==> config.mk <==
export PLATFORM = ihp-sg13g2
export DESIGN_NAME = irq_capture
export DESIGN_NICKNAME = d
export VERILOG_FILES = /design/src/rtl/irq_capture.sv
export SDC_FILE = /design/constraint.sdc
export NUM_CORES = 1
export LEC_CHECK = 0
export ABC_AREA = 1
export BUFFER_PORTS_ARGS = -buffer_cell sg13g2_buf_2
export CORE_MARGIN = 24
export CORE_UTILIZATION = 47
export DETAILED_ROUTE_END_ITERATION = 8
export GPL_TIMING_DRIVEN = 0
export PLACE_DENSITY_LB_ADDON = 0.1
export SETUP_SLACK_MARGIN = 0.5
export SYNTH_ARGS = -nofsm -noshare
export SYNTH_HDL_FRONTEND = slang
export SYNTH_SLANG_ARGS = --single-unit
==> constraint.sdc <==
create_clock -name clk -period 0.88 [get_ports clk]
set_input_delay 0 -clock clk [delete_from_list [all_inputs] [get_ports clk]]
set_output_delay 0 -clock clk [all_outputs]
set_load 0.02 [all_outputs]
==> src/rtl/irq_capture.sv <==
// Request capture front-end for the 8-to-3 priority encoder: edge-latched pending bits,
// frozen masked snapshot on d0..d7, valid/ack service. Optional macro: IRQ_CAPTURE_SYNC_EN.
module irq_capture #(
    parameter int unsigned HOLDOFF = 2
) (
    input  logic       clk,
    input  logic       rst_n,
    input  logic [7:0] req_in,
    input  logic [7:0] mask,
    input  logic       ack,
    input  logic [2:0] ack_idx,
    input  logic       overrun_clr,
    output logic       d0,
    output logic       d1,
    output logic       d2,
    output logic       d3,
    output logic       d4,
    output logic       d5,
    output logic       d6,
    output logic       d7,
    output logic       valid,
    output logic [7:0] pending,
    output logic [7:0] overrun
);

    localparam int unsigned CNT_W = (HOLDOFF > 0) ? $clog2(HOLDOFF + 1) : 1;
    localparam logic [CNT_W-1:0] CNT_LOAD = (HOLDOFF > 0) ? CNT_W'(HOLDOFF - 1) : '0;

    localparam logic [1:0] ST_IDLE    = 2'd0;
    localparam logic [1:0] ST_PRESENT = 2'd1;
    localparam logic [1:0] ST_HOLDOFF = 2'd2;

    logic [7:0]       req_s;
    logic [7:0]       req_q;
    logic [7:0]       rise;
    logic [7:0]       pending_q, pending_d;
    logic [7:0]       overrun_q, overrun_d;
    logic [7:0]       snapshot_q, snapshot_d;
    logic [7:0]       clr_vec;
    logic [7:0]       ovr_evt;
    logic [1:0]       state_q, state_d;
    logic [CNT_W-1:0] cnt_q, cnt_d;
    logic             accept;

`ifdef IRQ_CAPTURE_SYNC_EN
    logic [7:0] sync1_q, sync2_q;

    always_ff @(posedge clk or negedge rst_n) begin
        if (!rst_n) begin
            sync1_q <= 8'h00;
            sync2_q <= 8'h00;
        end else begin
            sync1_q <= req_in;
            sync2_q <= sync1_q;
        end
    end

    assign req_s = sync2_q;
`else
    assign req_s = req_in;
`endif

    assign rise = req_s & ~req_q;

    // An ack only counts when it names a bit that is actually in the live snapshot.
    assign accept  = (state_q == ST_PRESENT) && ack && snapshot_q[ack_idx];
    assign clr_vec = accept ? (8'h01 << ack_idx) : 8'h00;

    // A fresh edge on a bit being cleared re-arms it without counting as an overrun.
    always_comb begin
        pending_d = (pending_q & ~clr_vec) | rise;
        ovr_evt   = rise & pending_q & ~clr_vec;
        overrun_d = (overrun_clr ? 8'h00 : overrun_q) | ovr_evt;
    end

    always_comb begin
        state_d    = state_q;
        snapshot_d = snapshot_q;
        cnt_d      = cnt_q;
        case (state_q)
            ST_IDLE: begin
                if (|(pending_q & mask)) begin
                    snapshot_d = pending_q & mask;
                    state_d    = ST_PRESENT;
                end
            end
            ST_PRESENT: begin
                if (accept) begin
                    snapshot_d = 8'h00;
                    if (HOLDOFF == 0) begin
                        state_d = ST_IDLE;
                    end else begin
                        state_d = ST_HOLDOFF;
                        cnt_d   = CNT_LOAD;
                    end
                end
            end
            ST_HOLDOFF: begin
                if (cnt_q == '0) begin
                    state_d = ST_IDLE;
                end else begin
                    cnt_d = cnt_q - 1'b1;
                end
            end
            default: begin
                state_d    = ST_IDLE;
                snapshot_d = 8'h00;
                cnt_d      = '0;
            end
        endcase
    end

    always_ff @(posedge clk or negedge rst_n) begin
        if (!rst_n) begin
            req_q      <= 8'h00;
            pending_q  <= 8'h00;
            overrun_q  <= 8'h00;
            snapshot_q <= 8'h00;
            state_q    <= ST_IDLE;
            cnt_q      <= '0;
        end else begin
            req_q      <= req_s;
            pending_q  <= pending_d;
            overrun_q  <= overrun_d;
            snapshot_q <= snapshot_d;
            state_q    <= state_d;
            cnt_q      <= cnt_d;
        end
    end

    assign valid   = (state_q == ST_PRESENT);
    assign pending = pending_q;
    assign overrun = overrun_q;

    assign d0 = snapshot_q[0];
    assign d1 = snapshot_q[1];
    assign d2 = snapshot_q[2];
    assign d3 = snapshot_q[3];
    assign d4 = snapshot_q[4];
    assign d5 = snapshot_q[5];
    assign d6 = snapshot_q[6];
    assign d7 = snapshot_q[7];

endmodule

==> summary.md, run 1 <==
| Metric | Value |
|---|---|
| Slew of the pin with the lowest slew margin | 207 ps |
| Die width | 126 µm |
| Static Leak | 120 nW |
| Minimum clock period | 1110 ps |
| Worst Path Required | 990 ps |
| Failing checks | setup timing |
| WP data arrival | 1210 ps |
| Largest area contributor in the netlist | dfrbpq_1 |
| Final Hold Viols | 0 |
| Final WL | 7410 µm |
| Mapped Area | 0.00289 mm² |
| Final Non-Filler Cells | 292 |
| Synth top area share | 60.9% |
| H-tree Lvls | 3 |
| Area grow syn2layout | 64.8% |
| Pwr/cell area | 1220 mW/mm² |
| Gpl congestion | 0.500 |
| Initial antenna violation count | 0 |
| Final worst-path cycle share | 126% |
| VDD IR max | 0.0113 V |
| Vias | 1569 |
| Switching part of the total | 25.6% |
| Largest net degree at the start of global routing | 9 |
| Worst skew pair latency | 220 ps |
| #FFs+latches synth | 36 |
| WP buf/inv | 2 |
| Wire length per cell | 25.4 µm |
| Clock sink count | 36 |
| Vias per std cell | 5.37 |
| Cell variety after synth | 16 |
| Clk root buf | buf_4 |
| PnR worst setup slack | -227 ps |
| ANT nets after route | 0 |
| Status | complete, but fails checks |
| CP max-delay cell | dfrbpq_2 |
| Final #Nets | 313 |
| Synthesized Nets | 194 |
| Sequential area share after synthesis | 60.9% |
| Clock Tree Buf Depth | 2 |
| Drt pass-1 iters | 4 |
| Detail Placement HPWL | 4850 µm |
| Ys Warns | 1 |
| Max Clock Skew | 3.71 ps |
| CP Class | reg2reg |
| Number of global-route vias before repair | 1586 |
| CP Capture Type | flip-flop |
| Tapcells | 0 |
| Setup Viol. Count Final | 29 |
| Worst-path maximum fanout | 5 |
| Core area | 0.00591 mm² |
| Fraction of layout cells with a size suffix above 1 | 46.9% |
| Slew Viols, Final | 0 |
| Cells after Synth | 171 |
| Num rows | 20 |
| Relative slew slack | 91.8% |
| Grt ovf | 0 |
| Iteration-0 DRC count of the detailed router | 80 |
| TNS Setup | -5060 ps |
| Cell area after layout | 0.00477 mm² |
| Die area | 0.0160 mm² |
| Synth top area cells | dfrbpq_1, nand2_1, nand3_1 |
| ANT cells | 0 |
| Avg Cell Area, Syn | 16.9 µm² |
| Number of remaining DRC errors | 0 |
| CP peak stage delay | 200 ps |
| Cell mode on critical path | nand2_2 |
| Placed insts | 225 |
| IO Port Bufs | 47 |
| Die Y-Extent | 126 µm |
| Max-fanout violation count | 0 |
| Seq pwr share | 47.9% |
| Global-route wire length before repair | 10800 µm |
| TritonCTS clock tree | built |
| Peak Freq | 904 MHz |
| Max-Cap Viols | 0 |
| Placed cell areas | 0.00338 mm² |
| Setup crit start kind | flip-flop |
| Worst path top cell family by delay | simple AND/OR/NAND/NOR gates |
| Comb power frac | 38.8% |
| Total internal power | 4.31 mW |
| Initial core utilization | 48.9% |
| Worst min path class | in2reg |
| TritonCTS Buffers | 9 |
| I/O pins | 48 |
| Gr usage total | 6.26% |
| Net Switching | 1.49 mW |
| Crit-path cells | nand3_1 > nand2_1 > nor2b_1 > a21oi_2 > buf_8 > nand2_2 > nand2_2 > nand2_2 > buf_8 > nand2_2 > nand2_1 |
| Clk pwr share | 13.3% |
| Clock-pin slew on the worst setup and hold paths | 40 ps |
| Unrepaired setup endpoints after global routing | true |
| Hold slack | 21.1 ps |
## power by group through the flow
| stage | logic, mW | registers, mW | clock network (mW) |
|---|---|---|---|
| after global routing | 2.40 | 2.79 | 0.856 |
| after CTS | 1.68 | 2.75 | 0.781 |
| after global placement | 0.945 | 2.69 | 0 |
| after detailed placement | 0.996 | 2.70 | 0 |
| after floorplan | 0.467 | 2.80 | 0 |
| final | 2.25 | 2.77 | 0.772 |
## worst reg2reg max path: stages, from the launching register on
cell and delay (ps):
dfrbpq_2 200, nand3_1 100, nand2_1 50, nor2b_1 40, a21oi_2 100, buf_8 100
nand2_2 60, nand2_2 60, nand2_2 80, buf_8 100, nand2_2 30, nand2_1 50
## per-stage QoR
stage / util, % / worst slack (ps) / power [mW]
finish: 80.6 / -227 / 5.80
global route: 80.6 / -302 / 6.05
CTS: 74.9 / -131 / 5.21
detailed placement: 57.1 / -383 / 3.69
global placement: 56.2 / -220 / 3.64
floorplan: - / -119 / 3.27
## synth_stat cells
| master | number |
|---|---|
| nand3_1 | 19 |
| nor2b_1 | 10 |
| nor3_1 | 2 |
| inv_4 | 1 |
| a21o_1 | 8 |
| nand4_1 | 2 |
| o21ai_1 | 5 |
| nand2b_1 | 9 |
| dfrbpq_1 | 36 |
| a21oi_2 | 1 |
| nor2_2 | 2 |
| inv_1 | 8 |
| nor2_1 | 7 |
| nand2_1 | 55 |
| nand2_2 | 4 |
| inv_2 | 2 |
## layer usage
layer   routed length, µm  part of all wire (%)  vias to the layer above  track usage, %
Metal1                  -                     -                      820               -
Metal2               4370                    59                      722            17.2
Metal4                123                   1.7                        0               0
Metal3               2910                    39                       27            8.81
Metal5                  0                     0                        -               0
## registers in the layout (all words and copies together) (netlist names)
name,count
cnt_q,2
state_q,2
pending,8
overrun,8
req_q,8
snapshot_q,8
## area by class of cell
class | instances | area [µm²]
clock buffers | 9 | 131
clock inverters | 4 | 21.8
fillers | 237 | 1150
flip-flops and latches | 36 | 1810
inverters | 11 | 76.2
repair buffers | 108 | 1560
multi-input cells | 124 | 1170
## path summary, 6_finish.rpt
path	start	end	slack, ps	cells past startpoint
max	snapshot_q[7]	snapshot_q[5]	-230	11
min	req_in[6]	pending[6]	20	3
max reg2reg	snapshot_q[7]	snapshot_q[5]	-230	11
min reg2reg	snapshot_q[6]	snapshot_q[6]	300	2
max in group asynchronous	rst_n	state_q[1]	500	2
min in group asynchronous	rst_n	state_q[0]	130	2
## placed cells by master (no fill, tap or decap), types with 3 or more instances in the layout
| cell type | count |
|---|---|
| inv_2 | 3 |
| nor2_1 | 4 |
| a21o_1 | 8 |
| buf_2 | 25 |
| nor2_2 | 5 |
| nor2b_1 | 9 |
| buf_1 | 35 |
| nand2b_1 | 9 |
| dlygate4sd3_1 | 9 |
| nand2_2 | 25 |
| inv_1 | 10 |
| nand3_1 | 19 |
| buf_4 | 12 |
| dfrbpq_2 | 25 |
| buf_8 | 34 |
| dfrbpq_1 | 11 |
| o21ai_1 | 5 |
| nand2_1 | 34 |
## cells by family (layout without fill, tap and decap cells)
| logic type | Yosys count | after routing | synth area share, % |
|---|---|---|---|
| flip-flops | 36 | 36 | 60.9 |
| buffers and inverters | 11 | 132 | 2.38 |
| AO/OA/AOI/OAI | 14 | 14 | 5.58 |
| AND/OR/NAND/NOR | 110 | 110 | 31.1 |
## repair_timing
item,4_1_cts,5_1_grt
hold buffers,9,0
resized for setup,77,33
setup buffers,29,16
endpoints found under the setup margin,77,53
endpoints found under the hold margin,9,0
pin swaps,8,9
No activity file was read; power rests on OpenSTA's default activity.
==> inputs of run 2 (changes only) <==
Settings changed: BUFFER_PORTS_ARGS -buffer_cell sg13g2_buf_2 to not set, CORE_UTILIZATION 47 to 54, DONT_BUFFER_PORTS set to 1, REMOVE_ABC_BUFFERS set to 1.
==> run 2 against run 1 <==
Net effect: the run ends with hold timing, setup timing unresolved; combinational power decreased by 59%; critical path depth decreased by 1; hold slack got worse by 150 ps; sequential share of layout area increased by 15 points; maximum frequency increased by 5.0%; sequential power increased by 5%; non-clock buffer count decreased by 88; first-iteration DRC count decreased by 2.5%; die area decreased by 8.2%; clock power decreased by 1%; flip-flop and latch count unchanged; critical path type unchanged; critical endpoint is now cnt_q[1]; largest power group unchanged.
==> summary.md, run 2 (same netlist as run 1, synthesis figures left out) <==
| Metric | Value |
|---|---|
| Status | complete, but fails checks |
| Failing checks | hold timing, setup timing |
| Vias per std cell | 6.08 |
| Max-Cap Viols | 0 |
| Initial core utilization | 58.3% |
| TritonCTS clock tree | built |
| Die Y-Extent | 121 µm |
| Gr usage total | 5.66% |
| Commonest non-fill, non-tap cells in the layout | nand2_1, dfrbpq_2, nand2_2 |
| PnR worst setup slack | -174 ps |
| Vias | 1240 |
| TritonCTS Buffers | 9 |
| Pre-CTS setup slack | -295 ps |
| Max-fanout violation count | 0 |
| Clock Tree Buf Depth | 2 |
| Worst skew pair latency | 220 ps |
| Clk root buf | buf_4 |
| Number of global-route vias before repair | 1253 |
| Wire length per cell | 28.6 µm |
| IO Port Bufs | 0 |
| Minimum clock period | 1050 ps |
| ANT nets after route | 0 |
| Largest net degree at the start of global routing | 37 |
| Detail Placement HPWL | 4310 µm |
| Comb power frac | 19.8% |
| Final Hold Viols | 50 |
| Core area | 0.00496 mm² |
| Setup crit start kind | flip-flop |
| Seq pwr share | 63.5% |
| Fraction of layout cells with a size suffix above 1 | 34.8% |
| Tapcells | 0 |
| Final worst-path cycle share | 120% |
| CP peak stage delay | 200 ps |
| Initial antenna violation count | 0 |
| Die area | 0.0147 mm² |
| CP max-delay cell | dfrbpq_2 |
| Worst-path maximum fanout | 4 |
| I/O pins | 48 |
| Total internal power | 3.41 mW |
| Num rows | 18 |
| Switching part of the total | 25.9% |
| Relative slew slack | 92.0% |
| Final WL | 5830 µm |
| Unrepaired setup endpoints after global routing | true |
| Worst Path Required | 990 ps |
| Grt ovf | 0 |
| Number of remaining DRC errors | 0 |
| Drt pass-1 iters | 4 |
| Die width | 121 µm |
| WP data arrival | 1160 ps |
| Net Switching | 1.19 mW |
| Slew of the pin with the lowest slew margin | 199 ps |
| Hold slack | -128 ps |
| Slew Viols, Final | 0 |
| Max Clock Skew | 6.80 ps |
| Post-CTS Hold Buffers | 8 |
| Pwr/cell area | 1340 mW/mm² |
| Iteration-0 DRC count of the detailed router | 78 |
| Most common cell after layout, fill and taps aside | nand2_1 |
| Fillers | 228 |
| Gpl congestion | 0.499 |
| Peak Freq | 949 MHz |
| Setup Viol. Count Final | 28 |
| Worst min path class | in2async |
| CP Capture Type | flip-flop |
| Post-layout util | 69.2% |
| VDD IR max | 0.0338 V |
| Final #Nets | 225 |
| Worst path top cell family by delay | simple AND/OR/NAND/NOR gates |
| WP buf/inv | 2 |
| Crit-path cells | inv_4 > nor2_2 > nand2_2 > a21oi_2 > nand2_2 > nand2_2 > buf_2 > nand2_2 > nand2_2 > nand2_2 |
| CP Class | reg2reg |
| H-tree Lvls | 3 |
| Clock-pin slew on the worst setup and hold paths | 40 ps |
| Area grow syn2layout | 18.7% |
| Cell mode on critical path | nand2_2 |
| Global-route wire length before repair | 8630 µm |
| Clock sink count | 36 |
| Clk pwr share | 16.6% |
| ANT cells | 0 |
| Static Leak | 119 nW |
[run 2: changes by cell type in the layout (fill, tap and decap cells not counted), sizes merged]
cell	change
dlygate4sd3	-1
buf	-87
[run 2: final cells by class]
type	count	area [µm²]	share of cell area (%)
multi-input cells	124	1140	33.2
clock inverters	4	21.8	0.634
inverters	11	70.8	2.06
repair buffers	20	261	7.61
flip-flops and latches	36	1810	52.7
clock buffers	9	131	3.80
[run 2: through the flow]
step	total power, mW	cells	TNS [ps]	cell area, µm²
after floorplan	3.25	171	-1830	2890
final	4.60	204	-4170	3430
after global placement	3.42	171	-6100	2890
after global routing	4.80	204	-6270	3430
after CTS	4.41	200	-4320	3320
after detailed placement	3.46	173	-6940	2910
[run 2: worst paths after layout]
| path | start | end | slack (ps) | depth (start not counted) |
|---|---|---|---|---|
| max | state_q[0] | cnt_q[1] | -170 | 10 |
| min | rst_n | req_q[2] | -130 | 0 |
| max reg2reg | state_q[0] | cnt_q[1] | -170 | 10 |
| min reg2reg | req_q[5] | pending[5] | 320 | 2 |
| max in group asynchronous | rst_n | req_q[4] | 980 | 0 |
| min in group clk | mask[0] | snapshot_q[0] | -30 | 3 |
[run 2: timing repair]
action | CTS | global route
cloned | 0 | 0
pin swaps | 2 | 4
setup buffers | 6 | 4
resized for setup | 34 | 19
hold endpoints to repair | 68 | 50
setup endpoints to repair | 53 | 53
[run 2: metal layers]
layer	GRT usage, %	vias to the layer above	routed length (µm)
Metal4	0	0	134
Metal2	14.6	568	3180
Metal3	8.71	27	2520
Metal1	-	645	-
Metal5	0	-	0
[run 2: power by group through the flow]
stage | sequential [mW] | clock [mW] | combinational (mW)
2_1_floorplan | 2.79 | 0 | 0.460
3_3_place_gp | 2.87 | 0 | 0.549
3_5_place_dp | 2.88 | 0 | 0.585
4_1_cts | 2.91 | 0.787 | 0.710
5_1_grt | 2.95 | 0.850 | 0.995
6_report | 2.92 | 0.764 | 0.913
==> inputs of run 3 (changes only) <==
Settings changed: CORE_UTILIZATION 54 to 40.
==> run 3 against run 2 <==
Net effect: maximum frequency down 6.8%; register-to-register slack worse by 80 ps; design area up 0.26%; non-clock buffer count up 1; critical endpoint is now state_q[1]; clock skew down 3.1 ps; die area up 21%; wire length up 5.1%; critical path depth unchanged; cell count up 0.49%; global-route usage down 0.81 points; via count down 1.2%; critical path type unchanged; the flow still finishes with violations (hold timing, setup timing).
==> summary.md, run 3 (same netlist as run 1, synthesis figures left out) <==
| Metric | Value |
|---|---|
| Status | complete, but fails checks |
| Failing checks | hold timing, setup timing |
| Core area | 0.00674 mm² |
| Setup crit start | state_q[0] |
| Die Y-Extent | 133 µm |
| Initial core utilization | 42.9% |
| Gpl congestion | 0.509 |
| Slew Viols, Final | 0 |
| Slew of the pin with the lowest slew margin | 202 ps |
| Die area | 0.0177 mm² |
| Minimum clock period | 1130 ps |
| ANT nets after route | 0 |
| WP data arrival | 1220 ps |
| RR Startpoint | state_q[0] |
| Commonest non-fill, non-tap cells in the layout | nand2_1, dfrbpq_2, nand3_1 |
| Setup Viol. Count Final | 28 |
| I/O pins | 48 |
| TritonCTS clock tree | built |
| TritonCTS Buffers | 9 |
| Final worst-path cycle share | 129% |
| Unrepaired setup endpoints after global routing | true |
| Most common cell after layout, fill and taps aside | nand2_1 |
| PnR worst setup slack | -251 ps |
| Tapcells | 0 |
| Reg2Reg Depth | 10 |
| Setup crit start kind | flip-flop |
| CP Capture Type | flip-flop |
| Flop-to-flop setup slack | -250 ps |
| Initial antenna violation count | 0 |
| Relative slew slack | 91.9% |
| Number of remaining DRC errors | 0 |
| Clock sink count | 36 |
| Worst skew pair latency | 230 ps |
| Fraction of layout cells with a size suffix above 1 | 30.2% |
| Global-route wire length before repair | 8860 µm |
| Max Clock Skew | 3.68 ps |
| Max-fanout violation count | 0 |
| Critical Path End | state_q[1] |
| Clock-pin slew on the worst setup and hold paths | 40 ps |
| TNS Setup | -5530 ps |
| Clk root buf | buf_4 |
| Post-layout util | 51.1% |
| Num rows | 21 |
| Static Leak | 226 nW |
| Hold slack | -127 ps |
| CP Class | reg2reg |
| Iteration-0 DRC count of the detailed router | 56 |
| Gr usage total | 4.85% |
| IO Port Bufs | 0 |
| Final Hold Viols | 49 |
| FF-to-FF End | state_q[1] |
| Vias per std cell | 5.98 |
| ANT cells | 0 |
| Post-CTS Hold Buffers | 8 |
| H-tree Lvls | 3 |
| Die width | 133 µm |
| Wire length per cell | 29.9 µm |
| Metal2 WL | 3330 µm |
| Drt pass-1 iters | 4 |
| Detail Route Metal4 WL | 113 µm |
| Number of global-route vias before repair | 1253 |
| Fillers | 392 |
| Area grow syn2layout | 19.0% |
| Final WL | 6130 µm |
| Worst Path Required | 970 ps |
| Peak Freq | 884 MHz |
| Detail Placement HPWL | 4540 µm |
| WL Metal3 | 2680 µm |
| Final #Nets | 226 |
| Pwr/cell area | 1340 mW/mm² |
| Worst-path maximum fanout | 4 |
| VDD IR max | 0.00701 V |
| Worst min path class | in2async |
| Clock Tree Buf Depth | 2 |
| Max-Cap Viols | 0 |
| Vias | 1225 |
| Grt ovf | 0 |
| Largest net degree at the start of global routing | 37 |
==> run 3: cell type report <==
type | count | area [µm²] | area share [%]
inverters | 11 | 70.8 | 2.05
multi-input cells | 124 | 1110 | 32.2
clock buffers | 9 | 131 | 3.79
repair buffers | 21 | 305 | 8.85
clock inverters | 4 | 21.8 | 0.632
flip-flops and latches | 36 | 1810 | 52.5
==> run 3: routing by layer <==
metal | track usage [%] | part of all wire [%]
Metal5 | 0 | 0
Metal4 | 0 | 1.8
Metal3 | 7.79 | 44
Metal2 | 12.1 | 54
==> run 3: where the power goes <==
group	internal, mW	switching [mW]	total [mW]
combinational	0.480	0.485	0.965
clock	0.388	0.378	0.766
sequential	2.60	0.300	2.90
total	3.47	1.16	4.63
==> run 3: worst max-delay path: stages, from the launching register on <==
cell and delay [ps]:
dfrbpq_2 200, inv_4 30, nor2_2 170, nand2_2 90, a21oi_2 120, nand2_2 90, buf_1 80, buf_1 60
buf_1 60, buf_1 60, o21ai_1 40
==> run 3: worst min path at each step <==
stage	cells after the start	end	slack (ps)	start
floorplan	0	req_q[0]	30	req_in[0]
global placement	0	req_q[2]	30	req_in[2]
detailed placement	0	req_q[2]	30	req_in[2]
CTS	0	req_q[5]	-120	rst_n
global route	0	req_q[2]	-140	rst_n
finish	0	req_q[2]	-130	rst_n
==> run 3: stage by stage <==
step / setup WS, ps / cells / total power [mW] / area (µm²)
after floorplan: -127 / 171 / 3.25 / 2890
after global placement: -312 / 171 / 3.43 / 2890
after detailed placement: -327 / 173 / 3.47 / 2910
after CTS: -218 / 202 / 4.43 / 3340
after global routing: -306 / 205 / 4.86 / 3440
final: -251 / 205 / 4.63 / 3440
==> run 3: repair_timing <==
action,in CTS,in global routing
pin swaps,5,5
resized for setup,31,14
endpoints found under the hold margin,68,49
setup buffers,8,3
endpoints found under the setup margin,53,53
